`config.mk`:
```
export PLATFORM = ihp-sg13g2
export DESIGN_NAME = alu_op_sequencer
export DESIGN_NICKNAME = d
export VERILOG_FILES = /design/src/rtl/alu_op_sequencer.sv
export SDC_FILE = /design/constraint.sdc
export NUM_CORES = 1
export LEC_CHECK = 0
export BUFFER_PORTS_ARGS = -buffer_cell sg13g2_buf_2
export CELL_PAD_IN_SITES_DETAIL_PLACEMENT = 1
export CELL_PAD_IN_SITES_GLOBAL_PLACEMENT = 2
export CORE_MARGIN = 18
export CORE_UTILIZATION = 33
export CTS_CLUSTER_SIZE = 5
export DETAILED_ROUTE_END_ITERATION = 8
export PLACE_DENSITY = 0.93
export SYNTH_ARGS = -nofsm -noshare
export SYNTH_HDL_FRONTEND = slang
export SYNTH_SLANG_ARGS = --single-unit
```
`constraint.sdc`:
```
create_clock -name clk -period 3.62 [get_ports clk]
set_input_delay 0 -clock clk [delete_from_list [all_inputs] [get_ports clk]]
set_output_delay 0 -clock clk [all_outputs]
set_load 0.03 [all_outputs]
```
`src/rtl/alu_op_sequencer.sv`:
```
// Sequences one SPARC V8 integer op at a time through an external combinational ALU, committing icc/Y and reporting traps.
// Optional macro ALU_OP_SEQUENCER_DIV0_TRAP_EN: trap divide-by-zero in EXEC instead of running the full divide.
module alu_op_sequencer #(
   parameter int MUL_CYCLES = 4,
   parameter int DIV_CYCLES = 8
) (
   input  logic        clk,
   input  logic        reset,
   input  logic        req_valid,
   output logic        req_ready,
   input  logic [5:0]  req_op,
   input  logic [31:0] req_a,
   input  logic [31:0] req_b,
   output logic [5:0]  alu_op,
   output logic [31:0] alu_a,
   output logic [31:0] alu_b,
   output logic [31:0] alu_yin,
   output logic        alu_cin,
   input  logic [31:0] alu_res,
   input  logic [31:0] alu_yout,
   input  logic        alu_n,
   input  logic        alu_z,
   input  logic        alu_v,
   input  logic        alu_c,
   input  logic        alu_trap,
   output logic        resp_valid,
   output logic [31:0] resp_result,
   output logic        resp_wr,
   output logic        resp_trap,
   output logic [1:0]  resp_trap_type,
   output logic        icc_n,
   output logic        icc_z,
   output logic        icc_v,
   output logic        icc_c,
   output logic [31:0] y_reg
);

   localparam logic [1:0] S_IDLE = 2'd0;
   localparam logic [1:0] S_EXEC = 2'd1;
   localparam logic [1:0] S_WAIT = 2'd2;
   localparam logic [1:0] S_DONE = 2'd3;
   localparam int CW = 16;

   logic [1:0]    r_state;
   logic [5:0]    r_op;
   logic [31:0]   r_a;
   logic [31:0]   r_b;
   logic [CW-1:0] r_cnt;
   logic [31:0]   r_result;
   logic [31:0]   r_y;
   logic          r_wr;
   logic [1:0]    r_trap_type;
   logic [3:0]    r_icc;

   logic w_illegal;
   logic w_mul;
   logic w_div;
   logic w_div0;
   logic w_tv;
   logic w_cc;
   logic w_mul_wait;
   logic w_div_wait;
   logic w_capture;

   assign w_illegal  = (r_op > 6'd39);
   assign w_mul      = !r_op[5] && (r_op[3:1] == 3'b101);
   assign w_div      = !r_op[5] && (r_op[3:1] == 3'b111);
   assign w_tv       = (r_op == 6'd34) || (r_op == 6'd35);
   assign w_cc       = (r_op >= 6'd16) && (r_op <= 6'd36);
   assign w_mul_wait = w_mul && (MUL_CYCLES > 1);
   assign w_div_wait = w_div && (DIV_CYCLES > 1);

`ifdef ALU_OP_SEQUENCER_DIV0_TRAP_EN
   assign w_div0 = w_div && (r_b == 32'd0);
`else
   assign w_div0 = 1'b0;
`endif

   // Result is sampled on the edge that leaves EXEC (single-cycle) or the last WAIT cycle.
   assign w_capture = ((r_state == S_EXEC) && !w_illegal && !w_div0 && !w_mul_wait && !w_div_wait)
                   || ((r_state == S_WAIT) && (r_cnt == '0));

   always_ff @(posedge clk) begin
      if (reset) begin
         r_state     <= S_IDLE;
         r_op        <= '0;
         r_a         <= '0;
         r_b         <= '0;
         r_cnt       <= '0;
         r_result    <= '0;
         r_y         <= '0;
         r_wr        <= 1'b0;
         r_trap_type <= 2'd0;
         r_icc       <= 4'b0000;
      end else begin
         case (r_state)
            S_IDLE: begin
               if (req_valid) begin
                  r_op    <= req_op;
                  r_a     <= req_a;
                  r_b     <= req_b;
                  r_state <= S_EXEC;
               end
            end
            S_EXEC: begin
               if (w_illegal) begin
                  r_trap_type <= 2'd3;
                  r_wr        <= 1'b0;
                  r_state     <= S_DONE;
               end else if (w_div0) begin
                  r_trap_type <= 2'd2;
                  r_wr        <= 1'b0;
                  r_state     <= S_DONE;
               end else if (w_mul_wait) begin
                  r_cnt   <= CW'(MUL_CYCLES - 2);
                  r_state <= S_WAIT;
               end else if (w_div_wait) begin
                  r_cnt   <= CW'(DIV_CYCLES - 2);
                  r_state <= S_WAIT;
               end else begin
                  r_state <= S_DONE;
               end
            end
            S_WAIT: begin
               if (r_cnt == '0) r_state <= S_DONE;
               else             r_cnt   <= r_cnt - 1'b1;
            end
            default: r_state <= S_IDLE;
         endcase

         if (w_capture) begin
            r_result <= alu_res;
            if (w_tv && alu_trap) begin
               r_trap_type <= 2'd1;
               r_wr        <= 1'b0;
            end else begin
               r_trap_type <= 2'd0;
               r_wr        <= 1'b1;
               if (w_cc)  r_icc <= {alu_n, alu_z, alu_v, alu_c};
               if (w_mul) r_y   <= alu_yout;
            end
         end
      end
   end

   assign req_ready      = (r_state == S_IDLE);
   assign resp_valid     = (r_state == S_DONE);
   assign resp_result    = r_result;
   assign resp_wr        = r_wr;
   assign resp_trap      = (r_trap_type != 2'd0);
   assign resp_trap_type = r_trap_type;
   assign {icc_n, icc_z, icc_v, icc_c} = r_icc;
   assign y_reg          = r_y;
   assign alu_op         = r_op;
   assign alu_a          = r_a;
   assign alu_b          = r_b;
   assign alu_yin        = r_y;
   assign alu_cin        = r_icc[0];

endmodule

```
* Yosys cells after proc, flatten, opt, wreduce, memory -nomap -nowiden
Index checks and enable logic that the tools add are counted. W data, S select, Z words.
Cells by class: add/subtract/negate cells 1, $lt $le $gt $ge 3, equal/unequal tests 12, muxes and demuxes 19, bitwise operators 1, reductions and logical operators 26
Operators with widths (number):
- $mux W16 | 4
- $pmux W16 S2 | 1
- $logic_not A16 Y1 | 1
- $sub A16 B1 Y16 const B | 1
- $eq A6 B6 Y1 const B | 2
- $mux W2 | 5
- $logic_and A1 B1 Y1 | 8
- $mux W1 | 8
- $reduce_bool A2 Y1 | 4
- $eq A3 B3 Y1 const B | 2
- $ge A6 B5 Y1 const B | 1
- $gt A6 B6 Y1 const B | 1
- $le A6 B6 Y1 const B | 1
- $ne A2 B2 Y1 const B | 3
- $pmux W2 S3 | 1
- $reduce_and A2 Y1 | 3
- $reduce_and A3 Y1 | 2
- $eq A2 B2 Y1 const B | 2
- $logic_not A1 Y1 | 4
- $reduce_and A4 Y1 | 1
- $ne A3 B3 Y1 const B | 1
- $eq A2 B1 Y1 const B | 1
- $logic_not A2 Y1 | 1
- $logic_or A1 B1 Y1 | 2
- other kinds (2) | 2
Storage, ports and cells: register bits 159, input port bits 142, output and inout port bits 177, logic and storage cells 72

* Longest topological paths before layout
Gate-level depths: netlist of the first run.
word-level depth 8, gate-level depth with buffers 9

* Least setup slack after synthesis of the first run
Ideal clock, no wire load.
path kind register -> register, start point register r_cnt[6], end point register r_icc[0], library setup time 0.122 ns, arrival time 1.201 ns, setup slack 2.297 ns, stages on the path, launching flop included 9, buffers on the path 3, cells stage by stage dfrbpq_1 -> nor4_2 -> and4_1 -> buf_8 -> a21o_2 -> buf_8 -> and3_1 -> buf_8 -> mux2_1
Between the ends: word-level cells in the longest chain between the ends 4
Ends and longest elaborated chain:
- from (decl) | line 48 | logic [CW-1:0] r_cnt;
- from (signal assigned) | line 115 | r_cnt <= CW'(MUL_CYCLES - 2);
- from (signal assigned) | line 118 | r_cnt <= CW'(DIV_CYCLES - 2);
- from (signal assigned) | line 126 | else r_cnt <= r_cnt - 1'b1;
- $logic_not A16 Y1 | line 81 | || ((r_state == S_WAIT) && (r_cnt == '0));
- $logic_and A1 B1 Y1 | line 81
- $logic_or A1 B1 Y1 | line 81
- $reduce_and A3 Y1 (no source line)
- to (signal assigned) | line 139 | if (w_cc) r_icc <= {alu_n, alu_z, alu_v, alu_c};
- to (decl) | line 53 | logic [3:0] r_icc;
Every way passes these cells. A chain may end at the register's enable or synchronous reset.

* Worst setup path in the final report of the first run
start point register r_cnt[6], end point register r_result[7] (netlist: resp_result[7])
Between the ends: word-level cells in the longest chain between the ends 3
Ends and longest elaborated chain:
- $logic_not A16 Y1 | line 81
- $logic_and A1 B1 Y1 | line 81
- $logic_or A1 B1 Y1 | line 81
- to (signal assigned) | line 132 | r_result <= alu_res;
- to (decl) | line 49 | logic [31:0] r_result;
Every way passes these cells.

==> impl_metrics.tcl, run 1 <==
set metrics [dict create \
    hold_ws_ns 0.175 \
    yosysSeqAreaShare 0.586 \
    grt-ovfl-total 0 \
    start_kind "register" \
    start_util 0.338 \
    cts_sinks 159 \
    finalSetupViolations 0 \
    ir_drop_v 0.0117 \
    slew_headroom 0.850 \
    critPathMaxFanout 8 \
    drive_gt1_frac 0.262 \
    antenna_cells 0 \
    yosysWarnings 1 \
    io_pins 319 \
    grt_pass1_vias 8108 \
    pwr_density_cell_mw_per_mm2 253 \
    wirelength_mm 43.2 \
    ctsHtreeMaxLevel 5 \
    via_per_inst 5.30 \
    drv_fanout 1 \
    wl_metal3_mm 16.3 \
    antenna_found_initial 0 \
    rsz0062_at_grt "no" \
    cts_tree "done" \
    endpoint_kind "register" \
    p_leak_uw 1.17 \
    synth_area_mm2 0.0133 \
    arrival_ns 2.35 \
    slew_viol_final 0 \
    io_buffer_count 318 \
    wl_metal4_mm 2.10 \
    clock.fmax_mhz 475 \
    cp.required_ns 3.86 \
    root_buffer "buf_8" \
    clock_latency_ns 0.37 \
    synth_top_area_share 0.586 \
    reg2reg_depth 10 \
    period_share 0.582 \
    wl_metal2_mm 24.8 \
    final_nets 1576 \
    fin_ws_ns 1.51 \
    layout_commonest_cell "buf_2" \
    gp_congestion 0.546 \
    final_cell_mix "318 x buf_2, 211 x nand2_1, 159 x dfrbpq_1, 159 x tiehi, 148 x dlygate4sd3_1" \
    grt_usage 0.0994 \
    final_hold_viol_count 0 \
    worst_pin_slew_ns 0.376 \
    drv_cap 0 \
    vias 7590 \
    drt_first_pass_iters 4 \
    fin_area_mm2 0.0208 \
    violations "max-fanout violations" \
    cts_made_buffers 49 \
    grt_max_degree 17 \
    dieArea_mm2 0.0560 \
    synth_seq_cells 159 \
    die_x_um 237 \
    dieHeight_um 237 \
    fin_crit_ns 2.11 \
    grt_pass1_wl_mm 63.0 \
    cts_setup_buffers 0 \
    n_tap_cell 0 \
    cts.repair.resized 0 \
    syn_area_per_cell_um2 16.9 \
    status "complete, but fails checks" \
    core_region_area_mm2 0.0393 \
    place_area_mm2 0.0169 \
    dp_hpwl_mm 30.4 \
    remaining_drc_errors 0 \
    synthCells 785 \
    synth_cell_types 35 \
    wl_per_cell_um 30.1 \
    hold_depth 3 \
    ant_nets 0 \
    pre_cts_slack_ns 1.60 \
    fin_skew_ns 0.00607 \
    clk_pin_slew_ns 0.02 \
    synth_top_area_cell "dfrbpq_1" \
    critPathKind "register to register" \
    rows 52 \
    drt_iter0_drc 407 \
    areaGrowthSynthToFinish_pct 56.7 \
    synth_area_leaders "dfrbpq_1 59%, nand2_1 12%, a21oi_1 10%" \
    fin_tns_setup_ns 0 \
    hold_class "input pin to register" \
    clk_path_buf_depth 3 \
]
==> cell usage after synthesis <==
master / number
tiehi: 1
buf_4: 3
nand2b_1: 3
and4_1: 1
nor2b_1: 10
or4_2: 1
or3_1: 3
buf_8: 12
buf_2: 6
a21oi_1: 147
a21o_2: 1
and3_1: 3
or2_1: 4
inv_1: 6
and2_1: 4
nor4_1: 1
buf_1: 76
nor3_2: 1
nand4_1: 3
mux2_1: 6
o21ai_1: 42
nand3b_1: 4
nand2_1: 211
or2_2: 1
nand2b_2: 2
dlygate4sd2_1: 1
nor2_1: 20
dfrbpq_1: 159
a21o_1: 1
nand3_1: 37
xor2_1: 5
nor3_1: 5
a221oi_1: 3
nor4_2: 1
a21oi_2: 1
==> final cells by class <==
type                    instances  area, µm²
clock buffers                  49       1500
clock inverters                 1       5.44
fillers                      2670      18500
inverters                       6       32.7
multi-input cells             521       4510
flip-flops and latches        159       7790
tie cells                     159       1150
repair buffers                538       5820
==> flip-flops by register name (all words and copies together) (netlist names) <==
name and cells:
resp_result 32, resp_wr 1, alu_yin 32, alu_b 32
r_icc 4, r_cnt 16, resp_trap_type 2, alu_a 32
r_state 2, alu_op 6
==> per-stage QoR <==
step	utilization	power (µW)	cells
after floorplan	-	3030	943
after global placement	0.429	3220	1235
after detailed placement	0.429	3230	1235
after CTS	0.529	5260	1433
after global routing	0.529	5440	1433
final	0.529	5260	1433
==> what timing repair did <==
action / CTS / global route
hold buffers: 148 / 0
endpoints found under the setup margin: 0 / 0
endpoints found under the hold margin: 142 / 0
==> path summary, 6_finish.rpt <==
path | startpoint | end | slack, ns
setup reg to reg | r_cnt[6]$_SDFFE_PP0P_ | resp_result[7]$_SDFFE_PP0P_ | 1.51
hold / removal | reset | resp_result[2]$_SDFFE_PP0P_ | 0.17
setup / recovery | r_cnt[6]$_SDFFE_PP0P_ | resp_result[7]$_SDFFE_PP0P_ | 1.51
hold reg to reg | resp_result[20]$_SDFFE_PP0P_ | resp_result[20]$_SDFFE_PP0P_ | 0.30
==> report_power, final <==
group | switching (µW) | internal (µW)
logic | 452 | 293
clock network | 606 | 1310
registers | 51.2 | 2540
==> worst max-delay path, stage by stage (launching register included) <==
cell	delay, ns
dfrbpq_1	0.21
nor4_2	0.24
and4_1	0.28
a21oi_2	0.13
buf_1	0.15
buf_1	0.16
buf_1	0.13
buf_1	0.17
nand2_1	0.07
a21oi_1	0.06
dlygate4sd3_1	0.38
==> cells by family (layout without fill, tap and decap cells) <==
logic type | count (synthesis) | in the layout | synth area share
flops | 159 | 159 | 0.586
xor+xnor | 5 | 5 | 0.00546
mux | 6 | 6 | 0.00819
other cells | 1 | 159 | 0.000546
buf+inv | 104 | 594 | 0.0738
compound gates | 195 | 195 | 0.135
simple gates | 315 | 315 | 0.190
==> layer usage <==
metal | global-route usage | part of all wire
Metal4 | 0.00810 | 0.049
Metal3 | 0.130 | 0.38
Metal5 | 0 | 0
Metal2 | 0.276 | 0.57
Note: power is estimated with default switching activity, not from simulation.
==> inputs of run 2 (changes only) <==
--- a/config.mk
+++ b/config.mk
@@ -9,10 +9,10 @@
 export CELL_PAD_IN_SITES_DETAIL_PLACEMENT = 1
 export CELL_PAD_IN_SITES_GLOBAL_PLACEMENT = 2
 export CORE_MARGIN = 18
-export CORE_UTILIZATION = 33
+export CORE_UTILIZATION = 31
 export CTS_CLUSTER_SIZE = 5
 export DETAILED_ROUTE_END_ITERATION = 8
-export PLACE_DENSITY = 0.93
+export PLACE_DENSITY = 0.89
 export SYNTH_ARGS = -nofsm -noshare
 export SYNTH_HDL_FRONTEND = slang
 export SYNTH_SLANG_ARGS = --single-unit
==> constraint.sdc (replaced) <==
create_clock -name clk -period 2.05 [get_ports clk]
set_input_delay 0 -clock clk [delete_from_list [all_inputs] [get_ports clk]]
set_output_delay 0 -clock clk [all_outputs]
set_load 0.03 [all_outputs]
==> impl_metrics.tcl, run 2 (synthesis gave the netlist of run 1 again) <==
set metrics [dict create \
    crit_path_start "r_cnt[9]$_SDFFE_PP0P_" \
    start_kind "register" \
    wl_per_cell_um 30.5 \
    pwr_density_cell_mw_per_mm2 444 \
    r2r_start "r_cnt[9]$_SDFFE_PP0P_" \
    ant_nets 0 \
    cp.required_ns 2.30 \
    p_leak_uw 1.34 \
    antenna_found_initial 0 \
    ir_drop_v 0.00584 \
    clock.fmax_mhz 513 \
    drv_fanout 1 \
    clk_path_buf_depth 3 \
    rows 54 \
    fin_cells 1454 \
    critPathMaxFanout 8 \
    io_buffer_count 318 \
    cts_sinks 159 \
    hp-start "req_a[31]" \
    status "complete, but fails checks" \
    drt_first_pass_iters 4 \
    vias 7827 \
    period_share 0.951 \
    fin_skew_ns 0.0106 \
    layout_commonest_cell "buf_2" \
    endpoint_kind "register" \
    worst_pin_slew_ns 0.378 \
    arrival_ns 2.20 \
    path_common_cell "buf_1" \
    final_hold_viol_count 0 \
    finalSetupViolations 0 \
    n_tap_cell 0 \
    fin_crit_ns 1.95 \
    cts_made_buffers 49 \
    remaining_drc_errors 0 \
    ctsHtreeMaxLevel 5 \
    grt_pass1_wl_mm 64.8 \
    violations "max-fanout violations" \
    slew_viol_final 0 \
    gp_congestion 0.546 \
    via_per_inst 5.38 \
    areaGrowthSynthToFinish_pct 58.3 \
    io_pins 319 \
    place_area_mm2 0.0170 \
    dpl.cell_count 1252 \
    grt_max_degree 17 \
    grt_usage 0.0971 \
    final_nets 1597 \
    slew_headroom 0.849 \
    max_stage_delay_ns 0.38 \
    fin_area_mm2 0.0210 \
    grt-ovfl-total 0 \
    drv_cap 0 \
    grt_pass1_vias 8314 \
    path_cells "nor4_2 > and4_2 > a21oi_2 > buf_1 > buf_1 > o21ai_1 > a21oi_1 > dlygate4sd3_1" \
    start_util 0.315 \
    drt_iter0_drc 390 \
    antenna_cells 0 \
    dp_hpwl_mm 30.5 \
    clk_pin_slew_ns 0.03 \
    dieArea_mm2 0.0591 \
    clock_latency_ns 0.37 \
    final_cell_mix "326 x buf_2, 211 x nand2_1, 159 x dfrbpq_1, 159 x tiehi, 152 x dlygate4sd3_1" \
    die_x_um 243 \
    cts_tree "done" \
    core_region_area_mm2 0.0421 \
    wirelength_mm 44.4 \
    drive_gt1_frac 0.265 \
    dieHeight_um 243 \
    critPathKind "register to register" \
    hold_class "input pin to register" \
    critPathSlowestCell "dlygate4sd3_1" \
    root_buffer "buf_8" \
]
==> run 2: cell types whose count changed in the layout (fill, tap and decap cells not counted) <==
cell           delta
nor2_2            +1
and4_1            -1
buf_2             +8
buf_1             +9
and4_2            +1
dlygate4sd3_1     +4
nor2_1            -1
==> run 2: routing by layer <==
| layer | GRT usage | wire length (µm) | part of all wire | vias to the layer above |
|---|---|---|---|---|
| Metal3 | 0.133 | 17400 | 0.39 | 191 |
| Metal4 | 0.00755 | 1700 | 0.038 | 0 |
| Metal1 | - | - | - | 3897 |
| Metal5 | 0 | 0 | 0 | - |
| Metal2 | 0.263 | 25400 | 0.57 | 3739 |
==> run 2: report_power, final <==
group | switching, µW | internal, µW
Clock | 1070 | 2310
Combinational | 812 | 548
Sequential | 93.7 | 4490
Total | 1980 | 7360
==> run 2: area by class of cell <==
type	count	area (µm²)
fill	2867	21100
sequential	159	7790
clock buffer	49	1500
inverter	6	32.7
timing repair buffer	559	6030
multi-input combinational	521	4510
clock inverter	1	5.44
tie	159	1150
==> run 2: path summary, 6_finish.rpt <==
path                                  endpoint  slack, ns  cells past startpoint
hold reg to reg   resp_result[22]$_SDFFE_PP0P_       0.29                      2
hold / removal          alu_a[31]$_SDFFE_PP0P_       0.18                      4
setup reg to reg      alu_yin[22]$_SDFFE_PP0P_        0.1                      8
setup / recovery      alu_yin[22]$_SDFFE_PP0P_        0.1                      8
==> run 2: timing repair <==
| action | CTS | global route |
|---|---|---|
| hold buffers | 152 | 0 |
| endpoints found under the hold margin | 142 | 0 |
| setup endpoints to repair | 0 | 8 |
| setup buffers | 0 | 0 |
| resized for setup | 0 | 7 |
==> run 2: critical path, delay by kind of cell (launching register included) <==
kind,cells,cell delay (ns)
buf+inv,3,0.71
simple gates,2,0.56
compound gates,3,0.37
flops,1,0.19
==> run 2: through the flow <==
stage	setup TNS (ns)	utilization	setup WS [ns]	power (µW)	hold WS, ns
2_1_floorplan	0	-	0.727	5350	0.106
3_3_place_gp	0	0.404	0.432	5710	0.171
3_5_place_dp	0	0.404	0.389	5730	0.174
4_1_cts	0	0.499	0.0536	9330	0.145
5_1_grt	-0.00409	0.499	-0.00409	9660	0.154
6_report	0	0.499	0.0995	9330	0.176
